==> src/rtl/toff_pkg.sv <==
// Shared definitions for the reversible-gate sequencer: op encodings, FSM states
// and the layout of a gate-program entry {op, c1, c2, tgt}.
package toff_pkg;

    localparam logic [1:0] OP_NOP  = 2'b00;
    localparam logic [1:0] OP_NOT  = 2'b01;
    localparam logic [1:0] OP_CNOT = 2'b10;
    localparam logic [1:0] OP_TOFF = 2'b11;

    typedef enum logic [1:0] {
        ST_IDLE = 2'd0,
        ST_RUN  = 2'd1,
        ST_DONE = 2'd2
    } state_t;

    // Entry fields sit in IDXW-wide slots, lsb = slot * IDXW; op occupies the top two bits.
    localparam int TGT_SLOT = 0;
    localparam int C2_SLOT  = 1;
    localparam int C1_SLOT  = 2;
    localparam int OP_SLOT  = 3;

    function automatic int gate_width(input int idxw);
        return 2 + 3 * idxw;
    endfunction

endpackage

==> src/rtl/toff_apply.sv <==
// Combinational reversible-gate cell: applies one program entry to the line vector.
// Entries whose indices collide or fall outside the register behave as NOP.
module toff_apply
    import toff_pkg::*;
#(
    parameter int WIDTH = 4,
    localparam int IDXW = $clog2(WIDTH),
    localparam int GW   = gate_width(IDXW)
) (
    input  logic [WIDTH-1:0] lines,
    input  logic [GW-1:0]    entry,
    output logic [WIDTH-1:0] lines_next
);

    logic [1:0]      op;
    logic [IDXW-1:0] c1;
    logic [IDXW-1:0] c2;
    logic [IDXW-1:0] tgt;
    logic            c1_val;
    logic            c2_val;
    logic            c1_ok;
    logic            c2_ok;
    logic            tgt_ok;
    logic            flip;

    assign op  = entry[OP_SLOT*IDXW +: 2];
    assign c1  = entry[C1_SLOT*IDXW +: IDXW];
    assign c2  = entry[C2_SLOT*IDXW +: IDXW];
    assign tgt = entry[TGT_SLOT*IDXW +: IDXW];

    always_comb begin
        c1_val     = 1'b0;
        c2_val     = 1'b0;
        flip       = 1'b0;
        lines_next = lines;
        tgt_ok     = (int'(tgt) < WIDTH);
        c1_ok      = (int'(c1) < WIDTH) && (c1 != tgt);
        c2_ok      = (int'(c2) < WIDTH) && (c2 != tgt);

        // Loop-based selects keep out-of-range indices from ever addressing the vector.
        for (int i = 0; i < WIDTH; i++) begin
            if (i == int'(c1)) c1_val = lines[i];
            if (i == int'(c2)) c2_val = lines[i];
        end

        case (op)
            OP_NOT:  flip = tgt_ok;
            OP_CNOT: flip = tgt_ok && c1_ok && c1_val;
            OP_TOFF: flip = tgt_ok && c1_ok && c2_ok && c1_val && c2_val;
            default: flip = 1'b0;
        endcase

        for (int i = 0; i < WIDTH; i++) begin
            if (i == int'(tgt)) lines_next[i] = lines[i] ^ flip;
        end
    end

endmodule

==> src/rtl/toff_seq_ctrl.sv <==
// Gate-program sequencer: runs a stored NOT/CNOT/Toffoli cascade forward or reversed, one gate per clock.
// Optional TOFF_REV_CHECK_EN: forward runs are replayed reversed and compared with din, flagged on err.
module toff_seq_ctrl
    import toff_pkg::*;
#(
    parameter int WIDTH = 4,
    parameter int DEPTH = 8,
    localparam int IDXW = $clog2(WIDTH),
    localparam int PCW  = $clog2(DEPTH),
    localparam int LENW = $clog2(DEPTH + 1),
    localparam int GW   = gate_width(IDXW)
) (
    input  logic             clk,
    input  logic             rst_n,
    input  logic             cfg_we,
    input  logic [PCW-1:0]   cfg_addr,
    input  logic [GW-1:0]    cfg_data,
    input  logic             len_we,
    input  logic [LENW-1:0]  len,
    input  logic             start,
    input  logic             dir,
    input  logic [WIDTH-1:0] din,
    output logic             busy,
    output logic             done,
`ifdef TOFF_REV_CHECK_EN
    output logic             err,
`endif
    output logic [WIDTH-1:0] dout
);

    logic [GW-1:0]    prog_mem [DEPTH];
    logic [GW-1:0]    prog_run [DEPTH];
    state_t           state;
    logic [PCW-1:0]   pc;
    logic [LENW-1:0]  cnt;
    logic [LENW-1:0]  len_reg;
    logic [LENW-1:0]  len_sat;
    logic             run_dir;
    logic             accept;
    logic [WIDTH-1:0] lines;
    logic [WIDTH-1:0] lines_next;
    logic [GW-1:0]    entry;

`ifdef TOFF_REV_CHECK_EN
    logic             check;
    logic             rev_phase;
    logic [LENW-1:0]  len_run;
    logic [WIDTH-1:0] din_save;
    logic [WIDTH-1:0] fwd_save;
`endif

    // The cycle carrying the done pulse still belongs to the finishing run.
    assign accept  = (state == ST_IDLE) && !done;
    assign len_sat = (int'(len) > DEPTH) ? LENW'(DEPTH) : len;
    assign entry   = prog_run[pc];
    assign dout    = lines;

    toff_apply #(.WIDTH(WIDTH)) u_apply (
        .lines      (lines),
        .entry      (entry),
        .lines_next (lines_next)
    );

    always_ff @(posedge clk) begin
        if (accept && cfg_we) prog_mem[cfg_addr] <= cfg_data;
    end

    // Snapshot at start so a same-cycle config write only affects later runs.
    always_ff @(posedge clk) begin
        if (accept && start) prog_run <= prog_mem;
    end

    always_ff @(posedge clk or negedge rst_n) begin
        if (!rst_n) begin
            state     <= ST_IDLE;
            busy      <= 1'b0;
            done      <= 1'b0;
            lines     <= '0;
            pc        <= '0;
            cnt       <= '0;
            len_reg   <= '0;
            run_dir   <= 1'b0;
`ifdef TOFF_REV_CHECK_EN
            err       <= 1'b0;
            check     <= 1'b0;
            rev_phase <= 1'b0;
            len_run   <= '0;
            din_save  <= '0;
            fwd_save  <= '0;
`endif
        end else begin
            done <= 1'b0;
            if (accept && len_we) len_reg <= len_sat;

            case (state)
                ST_IDLE: begin
                    if (accept && start) begin
                        lines   <= din;
                        run_dir <= dir;
                        cnt     <= len_reg;
                        pc      <= dir ? PCW'(len_reg - LENW'(1)) : '0;
`ifdef TOFF_REV_CHECK_EN
                        err       <= 1'b0;
                        check     <= !dir;
                        rev_phase <= 1'b0;
                        len_run   <= len_reg;
                        din_save  <= din;
`endif
                        if (len_reg == '0) begin
                            state <= ST_DONE;
                        end else begin
                            state <= ST_RUN;
                            busy  <= 1'b1;
                        end
                    end
                end

                ST_RUN: begin
                    lines <= lines_next;
                    cnt   <= cnt - LENW'(1);
                    if (cnt == LENW'(1)) begin
`ifdef TOFF_REV_CHECK_EN
                        // Reverse pass starts on the entry just executed, so pc holds.
                        if (check && !rev_phase) begin
                            fwd_save  <= lines_next;
                            rev_phase <= 1'b1;
                            run_dir   <= 1'b1;
                            cnt       <= len_run;
                        end else begin
                            state <= ST_DONE;
                            busy  <= 1'b0;
                        end
`else
                        state <= ST_DONE;
                        busy  <= 1'b0;
`endif
                    end else begin
                        pc <= run_dir ? pc - PCW'(1) : pc + PCW'(1);
                    end
                end

                ST_DONE: begin
                    done  <= 1'b1;
                    state <= ST_IDLE;
`ifdef TOFF_REV_CHECK_EN
                    if (rev_phase) begin
                        lines <= fwd_save;
                        err   <= (lines != din_save);
                    end
`endif
                end

                default: state <= ST_IDLE;
            endcase
        end
    end

endmodule

==> config.mk <==
export PLATFORM = asap7
export DESIGN_NAME = toff_seq_ctrl
export DESIGN_NICKNAME = d
export VERILOG_FILES = /design/src/rtl/toff_pkg.sv /design/src/rtl/toff_apply.sv /design/src/rtl/toff_seq_ctrl.sv
export SDC_FILE = /design/constraint.sdc
export NUM_CORES = 1
export LEC_CHECK = 0
export BUFFER_PORTS_ARGS = -buffer_cell BUFx2_ASAP7_75t_R
export CORE_MARGIN = 1
export CORE_UTILIZATION = 41
export CORNER = WC
export CTS_BUF_LIST = BUFx8_ASAP7_75t_R
export CTS_CLUSTER_DIAMETER = 50
export DETAILED_ROUTE_END_ITERATION = 7
export GPL_TIMING_DRIVEN = 0
export MAX_ROUTING_LAYER = M5
export PLACE_DENSITY = 0.71
export RECOVER_POWER = 50
export REMOVE_ABC_BUFFERS = 1
export SYNTH_ARGS = -nofsm -noshare
export SYNTH_HDL_FRONTEND = slang
export SYNTH_HIERARCHICAL = 1
export SYNTH_MINIMUM_KEEP_SIZE = 0
export SYNTH_SLANG_ARGS = --single-unit
==> constraint.sdc <==
# times in ps, capacitances in fF
create_clock -name clk -period 630 [get_ports clk]
set_input_delay 126 -clock clk [delete_from_list [all_inputs] [get_ports clk]]
set_output_delay 126 -clock clk [all_outputs]
set_load 0.5 [all_outputs]
==> flow_metrics.tcl, run 1 <==
set metrics [dict create \
    htreeDepth 4 \
    tritoncts "built" \
    r2r-end "dout[2]$_DFFE_PN0P_" \
    insertion_delay_ps 91 \
    hold_path.class "in -> async" \
    cts_sinks 148 \
    clkTransAtPathRegs_ps 27 \
    grt_max_degree 38 \
    initial_core_util_pct 41.62 \
    wl_per_cell_um 1.864 \
    io_pins 31 \
    timing.rr.start "pc[1]$_DFFE_PN0P_" \
    placed_area_um2 103.9 \
    worstPathArrival_ps 739 \
    grt_use_total_pct 9.220 \
    vdd_drop_max_mv 4.055 \
    portBuffers 30 \
    cp.required_ps 689 \
    routed.top_layer "M5" \
    ys_types 35 \
    drtPass1Iterations 4 \
    synth_top_flop_cell "DFFHQNx1" \
    core_area_um2 238.5 \
    reg_top3 "prog_mem: 64 flops, prog_run: 64 flops" \
    final_cell_area_um2 110.1 \
    drc 0 \
    synthArstFlopShare_pct 13.51 \
    crit_fanout 7 \
    yosysMostFrequentCell "DFFHQNx1" \
    drv_slew 0 \
    overflow 0 \
    drt_wl_total_um 1709 \
    rr_worst_depth 17 \
    layout_setup_ws_ps -49.57 \
    grt_pass1_vias 5789 \
    yosys.area.top_type "DFFHQNx1" \
    violations "setup timing" \
    syn-cell-area_um2 99.26 \
    post-route-min-period_ps 679.6 \
    wl_m3_um 841 \
    rrSetupSlack_ps -50 \
    ys_seq_area_share_pct 45.24 \
    synth_top_area_share_pct 37.60 \
    worstMarginPinSlew_ps 261.7 \
    drt-m2-wl_um 702 \
    status "finished with violations" \
    place_inst 870 \
    grt_pass1_wl_um 2773 \
    wl_m4_um 122 \
    finalClockSkew_ps 7.569 \
    total_power_mw 1.282 \
    vias 6149 \
    die_w_um 17.56 \
    n_antenna_cell 0 \
    die_height_um 17.56 \
    start_kind "register" \
    die_area_um2 308.3 \
    power_density_nw_per_um2 11640 \
    final_antenna_net_count 0 \
    hold_viol_final 0 \
    path_class "reg -> reg" \
    syn_inst 743 \
    cp-end-kind "register" \
    drt_iter0_drc 104 \
    syn2layout_area_growth_pct 10.93 \
    critPathCapture "dout[2]$_DFFE_PN0P_" \
    synth_common_cells "128 x DFFHQNx1, 85 x NAND2x1, 75 x AO21x1" \
    maxSlewHeadroom_pct 18.22 \
    critPathLaunch "pc[1]$_DFFE_PN0P_" \
    fin_cells 917 \
    synth_area_leaders "DFFHQNx1 38%, DFFASRHQNx1 7.6%, NAND2x1 7.5%, OA21x2 6.8%, AO21x1 6.6%" \
    vias_per_cell 6.706 \
    rsz0062_at_grt "yes" \
    numCtsBuffers 17 \
    drive_gt1_share_pct 27.77 \
    dpl.hpwl_um 1118 \
    gp_congestion 0.5629 \
    ys_seq_elements 148 \
    syn_area_per_cell_um2 0.1336 \
    final_nets 815 \
    clk_path_buf_depth 2 \
    p_leak_nw 1168 \
    setup-violations-final 4 \
    final_min_period_over_clock_period_pct 107.9 \
    drv_cap 0 \
    yosys_warnings 33 \
    cts_root_buf "BUFx8" \
    fmax_mhz 1472 \
    num_rows 57 \
]
==> cells by family (layout without fill, tap and decap cells) <==
family | Yosys count | in the layout | synth area share (%)
AND/OR/NAND/NOR | 250 | 250 | 22.49
AO/OA/AOI/OAI | 227 | 227 | 24.53
flip-flops | 148 | 148 | 45.24
buffers and inverters | 114 | 155 | 7.212
XOR/XNOR | 3 | 3 | 0.4847
other | 1 | 20 | 0.04407
==> worst min path at each step <==
stage / to / depth (start not counted) / from
after floorplan: prog_run[16]$_DFFE_PP_ / 1 / prog_run[16]$_DFFE_PP_
after global placement: prog_run[10]$_DFFE_PP_ / 1 / prog_run[10]$_DFFE_PP_
after detailed placement: prog_run[17]$_DFFE_PP_ / 1 / prog_run[17]$_DFFE_PP_
after CTS: dout[1]$_DFFE_PN0P_ / 1 / rst_n
after global routing: cnt[3]$_DFFE_PN0P_ / 1 / rst_n
final: dout[1]$_DFFE_PN0P_ / 1 / rst_n
==> cell usage in the layout (no fill, tap or decap), types with 8 or more instances in the layout <==
cell type and n:
AND2x2 16, AOI21x1 34, DFFHQNx1 128, BUFx2 39, OAI21x1 8, TIEHIx1 20
AO21x1 75, OA21x2 66, AND3x1 50, BUFx8 17, OR3x1 26, OA211x2 28
INVx1 60, NAND2x1 84, DFFASRHQNx1 20, NOR2x1 62
==> critical path, stage by stage (launching register included) <==
cell and delay, ps:
DFFASRHQNx1 101, BUFx6f 41, BUFx12f 27, BUFx12f 26
BUFx12f 27, NAND2x2 14, OA211x2 40, AO21x1 26
OA21x2 42, BUFx3 32, NOR2x1 12, OA21x2 52
BUFx6f 34, NOR3x2 26, AO211x2 45, AND3x1 36
OR3x1 26, OA21x2 31
==> through the flow <==
step                      worst slack, ps  utilization (%)  TNS (ps)  hold WS, ps
after floorplan                    -327.8                -     -2443        76.99
after global placement             -427.2            42.45    -10506        79.22
after detailed placement           -271.2            43.57     -1079        80.10
after CTS                          -46.76            46.37    -180.3        51.67
after global routing               -66.94            46.16    -263.7        52.00
final                              -49.57            46.16    -187.6        50.21
==> per-layer routing <==
layer  global-route usage [%]  vias to the layer above
M5                      1.912                        0
M4                      1.886                       35
M7                          -                        -
M6                          -                        0
M1                          -                     2563
M2                      15.98                     3326
M3                      14.65                      225
==> power breakdown <==
part | switching (mW) | leakage, nW | internal, mW | total, mW
logic | 0.280 | 628 | 0.343 | 0.623
clock network | 0.0879 | 78.0 | 0.0813 | 0.169
registers | 0.0767 | 462 | 0.412 | 0.490
==> timing repair <==
item,4_1_cts,5_1_grt
pin swaps,11,3
gates cloned,1,0
hold buffers,0,0
gates resized for setup,14,0
endpoints found under the setup margin,4,4
setup buffers,15,0
==> final cells by class <==
cell class	count	area, um2
fillers	1174	128.4
inverters	63	2.843
clock buffers	17	2.974
repair buffers	60	6.634
multi-input cells	480	47.21
well taps	114	3.324
clock inverters	15	1.341
tie cells	20	0.8748
flip-flops and latches	148	44.91
Note: power is estimated with default switching activity, not from simulation.
==> run 2: changes to the inputs <==
--- a/config.mk
+++ b/config.mk
@@ -9,7 +9,6 @@
 export CORE_MARGIN = 1
 export CORE_UTILIZATION = 41
 export CORNER = WC
-export CTS_BUF_LIST = BUFx8_ASAP7_75t_R
 export CTS_CLUSTER_DIAMETER = 50
 export DETAILED_ROUTE_END_ITERATION = 7
 export GPL_TIMING_DRIVEN = 0
==> constraint.sdc (replaced) <==
# times in ps, capacitances in fF
create_clock -name clk -period 630 [get_ports clk]
set_input_delay 31.5 -clock clk [delete_from_list [all_inputs] [get_ports clk]]
set_output_delay 31.5 -clock clk [all_outputs]
set_load 0.5 [all_outputs]
==> run 2 against run 1 <==
  * The run still ends with setup timing unresolved
  * Count of clock-buffer cells in the layout is 2 higher
  * Clock skew up 0.84 ps
  * Combinational power increased by 1%
  * Critical path depth unchanged
  * Wire length up 2.8%
  * Final area grew 3.7%
  * Sequential power about the same
  * Final cell count increased by 4.8%
  * Via count is 3.1% higher
  * Non-clock buffer count up 44
  * Power increased by 3.2%
  * Sequential share of layout area is 1.4 points lower
==> flow_metrics.tcl, run 2 (same netlist as run 1, synthesis figures left out) <==
set metrics [dict create \
    cts_root_buf "BUFx4" \
    critPathBufInv 6 \
    drv_cap 0 \
    gp_congestion 0.5629 \
    drc 0 \
    setup_tns_ps -196.2 \
    hold_path.class "in -> reg" \
    rsz0062_at_grt "yes" \
    drt_iter0_drc 104 \
    wl_per_cell_um 1.827 \
    overflow 0 \
    reg_top3 "prog_mem: 64 flops, prog_run: 64 flops" \
    vias_per_cell 6.597 \
    portBuffers 30 \
    n_antenna_cell 0 \
    final_nets 859 \
    grt_use_total_pct 9.424 \
    syn2layout_area_growth_pct 14.98 \
    die_area_um2 308.3 \
    violations "setup timing" \
    post-route-min-period_ps 680.0 \
    vias 6340 \
    placed_area_um2 103.9 \
    drtPass1Iterations 4 \
    cp_top_family "compound AO/OA/AOI/OAI gates" \
    drv_slew 0 \
    final_cell_mix "128 x DFFHQNx1, 84 x NAND2x1, 83 x BUFx2" \
    insertion_delay_ps 124 \
    worstPathArrival_ps 771 \
    die_w_um 17.56 \
    fmax_mhz 1470 \
    clk_path_buf_depth 2 \
    htreeDepth 4 \
    cp-end-kind "register" \
    hold_viol_final 0 \
    maxSlewHeadroom_pct 17.12 \
    max_stage_delay_ps 102 \
    io_pins 31 \
    place_inst 870 \
    grt_max_degree 38 \
    numCtsBuffers 17 \
    core_area_um2 238.5 \
    slowest_stage "DFFASRHQNx1" \
    tritoncts "built" \
    crit_fanout 7 \
    worstMarginPinSlew_ps 265.2 \
    start_kind "register" \
    crit_chain "BUFx6f > BUFx12f > BUFx12f > BUFx12f > NAND2x2 > OA211x2 > AO21x1 > OA21x2 > BUFx3 > NOR2x1 > OA21x2 > BUFx6f > NOR3x2 > AO211x2 > AND3x1 > OR3x1 > OA21x2" \
    initial_core_util_pct 41.62 \
    grt_pass1_wl_um 2844 \
    final_min_period_over_clock_period_pct 107.9 \
    fin_cells 961 \
    final_antenna_net_count 0 \
    grt_pass1_vias 6032 \
    die_height_um 17.56 \
    cp.required_ps 721 \
    clkTransAtPathRegs_ps 25 \
    vdd_drop_max_mv 4.323 \
    p_leak_nw 1237 \
    status "finished with violations" \
    cts_sinks 148 \
    path_class "reg -> reg" \
    final_common_cell "DFFHQNx1" \
    layout_setup_ws_ps -50.05 \
    final_util_pct 47.85 \
    drt_wl_total_um 1756 \
    wl_m4_um 117 \
    wl_m3_um 881 \
    finalClockSkew_ps 8.406 \
    power_density_nw_per_um2 11590 \
    num_rows 57 \
    final_cell_area_um2 114.1 \
    drive_gt1_share_pct 31.64 \
    drt-m2-wl_um 718 \
    setup-violations-final 4 \
    dpl.hpwl_um 1118 \
]
## run 2: cell types whose count changed in the layout (fill, tap and decap cells not counted), sizes merged
cell	change
BUF	+46
INV	-2
## run 2: repair_timing
item,in CTS,in global routing
setup buffers,15,0
cloned,1,0
pin swaps,13,1
setup endpoints to repair,4,4
resized for setup,15,0
hold buffers,40,4
hold endpoints to repair,90,4
## run 2: worst register-to-register path, delay by kind of cell, from the launching register on
family / cells / stage delay (ps)
buffers and inverters: 6 / 193
AOI/OAI and AO/OA: 6 / 235
DFF: 1 / 102
and+or+nand+nor: 5 / 116
## run 2: metal layers
layer / share of wire, % / GRT usage (%) / up-vias
M1: - / - / 2651
M2: 41 / 16.19 / 3420
M3: 50 / 15.21 / 236
M4: 6.7 / 1.886 / 33
M5: 2.1 / 1.846 / 0
M6: 0 / - / 0
M7: 0 / - / -
## run 2: layout make-up
class	count	area, um2
Sequential cell	148	44.91
Multi-Input combinational cell	480	47.21
Inverter	63	2.843
Clock buffer	19	3.893
Timing Repair Buffer	104	9.871
Clock inverter	13	1.210
Tie cell	20	0.8748
Tap cell	114	3.324
Fill cell	1169	124.4
## run 2: power breakdown
| group | internal [mW] | total (mW) | switching [mW] |
|---|---|---|---|
| clock | 0.111 | 0.202 | 0.0913 |
| combinational | 0.348 | 0.631 | 0.282 |
| sequential | 0.413 | 0.490 | 0.0770 |
| total | 0.872 | 1.32 | 0.450 |
## run 2: final timing paths
path / start / end / slack (ps) / depth (start not counted)
max in group asynchronous: rst_n / pc[0]$_DFFE_PN0P_ / 565 / 5
hold / removal: dir / pc[2]$_DFFE_PN0P_ / 3 / 5
hold reg to reg: prog_run[17]$_DFFE_PP_ / prog_run[17]$_DFFE_PP_ / 79 / 1
setup reg to reg: pc[1]$_DFFE_PN0P_ / dout[2]$_DFFE_PN0P_ / -50 / 17
min in group asynchronous: rst_n / dout[3]$_DFFE_PN0P_ / 17 / 5
setup / recovery: pc[1]$_DFFE_PN0P_ / dout[2]$_DFFE_PN0P_ / -50 / 17
## run 2: metrics by stage
stage,worst slack (ps),hold slack [ps],total power [mW]
3_5_place_dp,-271.2,60.35,1.084
2_1_floorplan,-327.8,3.252,0.9925
3_3_place_gp,-427.2,59.88,1.059
6_report,-50.05,2.974,1.323
4_1_cts,-47.07,0.2996,1.331
5_1_grt,-66.32,0.6145,1.372
==> run 3: changes to the inputs <==
--- a/config.mk
+++ b/config.mk
@@ -13,7 +13,7 @@
 export DETAILED_ROUTE_END_ITERATION = 7
 export GPL_TIMING_DRIVEN = 0
 export MAX_ROUTING_LAYER = M5
-export PLACE_DENSITY = 0.71
+export PLACE_DENSITY = 0.69
 export RECOVER_POWER = 50
 export REMOVE_ABC_BUFFERS = 1
 export SYNTH_ARGS = -nofsm -noshare
==> constraint.sdc (replaced) <==
# times in ps, capacitances in fF
create_clock -name clk -period 685 [get_ports clk]
set_input_delay 34.25 -clock clk [delete_from_list [all_inputs] [get_ports clk]]
set_output_delay 34.25 -clock clk [all_outputs]
set_load 0.5 [all_outputs]
==> run 3 against run 2 <==
  * The run still ends with setup timing unresolved
  * Maximum frequency is 1.6% lower
  * Largest cell class unchanged
  * Largest power group unchanged
  * Worst setup slack improved by 44 ps
  * Global-route usage increased by 0.35 points
==> flow_metrics.tcl, run 3 (same netlist as run 1, synthesis figures left out) <==
set metrics [dict create \
    post-route-min-period_ps 690.8 \
    p_leak_nw 1227 \
    gp_congestion 0.5623 \
    timing.rr.start "pc[1]$_DFFE_PN0P_" \
    dpl.hpwl_um 1186 \
    io_pins 31 \
    final_common_cell "DFFHQNx1" \
    hold-worst-slack_ps 5.959 \
    drt_iter0_drc 127 \
    fmax_mhz 1448 \
    cts_sinks 148 \
    power_density_nw_per_um2 10750 \
    drive_gt1_share_pct 31.72 \
    finalClockSkew_ps 11.12 \
    wl_m4_um 112 \
    n_antenna_cell 0 \
    final_nets 860 \
    drt_wl_total_um 1833 \
    vdd_drop_max_mv 4.092 \
    final_antenna_net_count 0 \
    critPathLaunch "pc[1]$_DFFE_PN0P_" \
    slowest_stage "DFFASRHQNx1" \
    rr_worst_depth 15 \
    initial_core_util_pct 41.62 \
    tritoncts "built" \
    drc 0 \
    final_min_period_over_clock_period_pct 100.8 \
    grt_use_total_pct 9.771 \
    grt_max_degree 38 \
    overflow 0 \
    multi_input_comb_area_um2 47.21 \
    vias 6502 \
    cts_root_buf "BUFx4" \
    layout_setup_ws_ps -5.775 \
    crit_fanout 7 \
    wl_m3_um 898 \
    reg_top3 "prog_mem: 64 flops, prog_run: 64 flops" \
    rrSetupSlack_ps -6 \
    clk_path_buf_depth 2 \
    grt_pass1_wl_um 2915 \
    core_area_um2 238.5 \
    wl_per_cell_um 1.905 \
    portBuffers 30 \
    max_stage_delay_ps 112 \
    drtPass1Iterations 3 \
    worstPathArrival_ps 783 \
    r2r-end "dout[0]$_DFFE_PN0P_" \
    final_cell_mix "128 x DFFHQNx1, 85 x BUFx2, 84 x NAND2x1" \
    die_height_um 17.56 \
    htreeDepth 4 \
    setup-violations-final 4 \
    clkTransAtPathRegs_ps 27 \
    grt_pass1_vias 5940 \
    final_util_pct 48.24 \
    worstMarginPinSlew_ps 247.3 \
    maxSlewHeadroom_pct 22.72 \
    violations "setup timing" \
    drt-m2-wl_um 783 \
    num_rows 57 \
    regArea_um2 44.91 \
    insertion_delay_ps 129 \
    status "finished with violations" \
    fin_cells 962 \
    place_inst 871 \
    crit_chain "BUFx6f > BUFx12f > BUFx12f > NAND2x2 > OA211x2 > AO21x1 > OA21x2 > INVx2 > AO32x1 > AO22x2 > OA31x2 > AO211x2 > AND3x1 > OR3x1 > OA21x2" \
    setup_tns_ps -19.24 \
    hold_path.class "in -> reg" \
    path_class "reg -> reg" \
    die_w_um 17.56 \
    syn2layout_area_growth_pct 15.91 \
    cp-end-kind "register" \
    fill_cells 1165 \
    die_area_um2 308.3 \
    cp.required_ps 777 \
    critPathCapture "dout[0]$_DFFE_PN0P_" \
    hold_viol_final 0 \
    start_kind "register" \
    numCtsBuffers 17 \
    rsz0062_at_grt "yes" \
    vias_per_cell 6.759 \
    drv_slew 0 \
    drv_cap 0 \
]
## run 3: cell count changes in the layout (fill, tap and decap cells not counted), moves of 2 or more
cell,previous run,this run
INVx5,6,3
BUFx2,83,85
INVx3,5,3
BUFx12,2,0
BUFx3,5,3
BUFx4f,0,4
BUFx12f,7,5
CKINVDCx6p67,0,2
## run 3: worst max-delay path, delay by kind of cell, from the launching register on
kind,cells,cell delay [ps]
simple gates,3,75
flops,1,112
buf+inv,4,115
compound gates,8,346
## run 3: area by class of cell
cell class | count | share of cell area [%]
well taps | 114 | 2.889
multi-input cells | 480 | 41.03
clock buffers | 20 | 3.789
flip-flops and latches | 148 | 39.03
tie cells | 20 | 0.7604
inverters | 63 | 2.471
clock inverters | 12 | 1.825
repair buffers | 105 | 8.199
## run 3: per-layer routing
layer,vias to the layer above,track usage (%),part of all wire [%]
M1,2653,-,-
M2,3586,17.42,43
M3,224,15.18,49
M4,39,2.168,6.1
M5,0,1.779,2.1
M6,0,-,0
M7,-,-,0
## run 3: power by group
group	switching, mW	total (mW)	internal [mW]
Combinational	0.266	0.582	0.316
Sequential	0.0705	0.450	0.379
Clock	0.0890	0.204	0.115
## run 3: stage by stage
step / total power, mW / setup WS, ps / instance area [um2]
2_1_floorplan: 0.9129 / -272.8 / 95.73
4_1_cts: 1.244 / -0.2153 / 115.5
3_5_place_dp: 1.002 / -233.9 / 104.0
5_1_grt: 1.280 / -19.41 / 115.1
6_report: 1.237 / -5.775 / 115.1
3_3_place_gp: 0.9788 / -397.6 / 101.2
## run 3: timing repair
action | 4_1_cts | 5_1_grt
hold endpoints to repair | 90 | 3
setup endpoints to repair | 4 | 4
pin swaps | 10 | 4
hold buffers | 38 | 3
gates resized for setup | 14 | 5
cloned | 2 | 0
setup buffers | 15 | 1
## run 3: worst min-delay path by stage
stage                      start  cells after the start  slack, ps                   to
after floorplan            rst_n                      0          6     busy$_DFFE_PN0P_
after global placement     rst_n                      1         63  dout[1]$_DFFE_PN0P_
after detailed placement   rst_n                      1         63  dout[1]$_DFFE_PN0P_
after CTS                 din[1]                      4        0.8  dout[1]$_DFFE_PN0P_
after global routing      din[0]                      4        0.5  dout[0]$_DFFE_PN0P_
final                     din[0]                      4          6  dout[0]$_DFFE_PN0P_
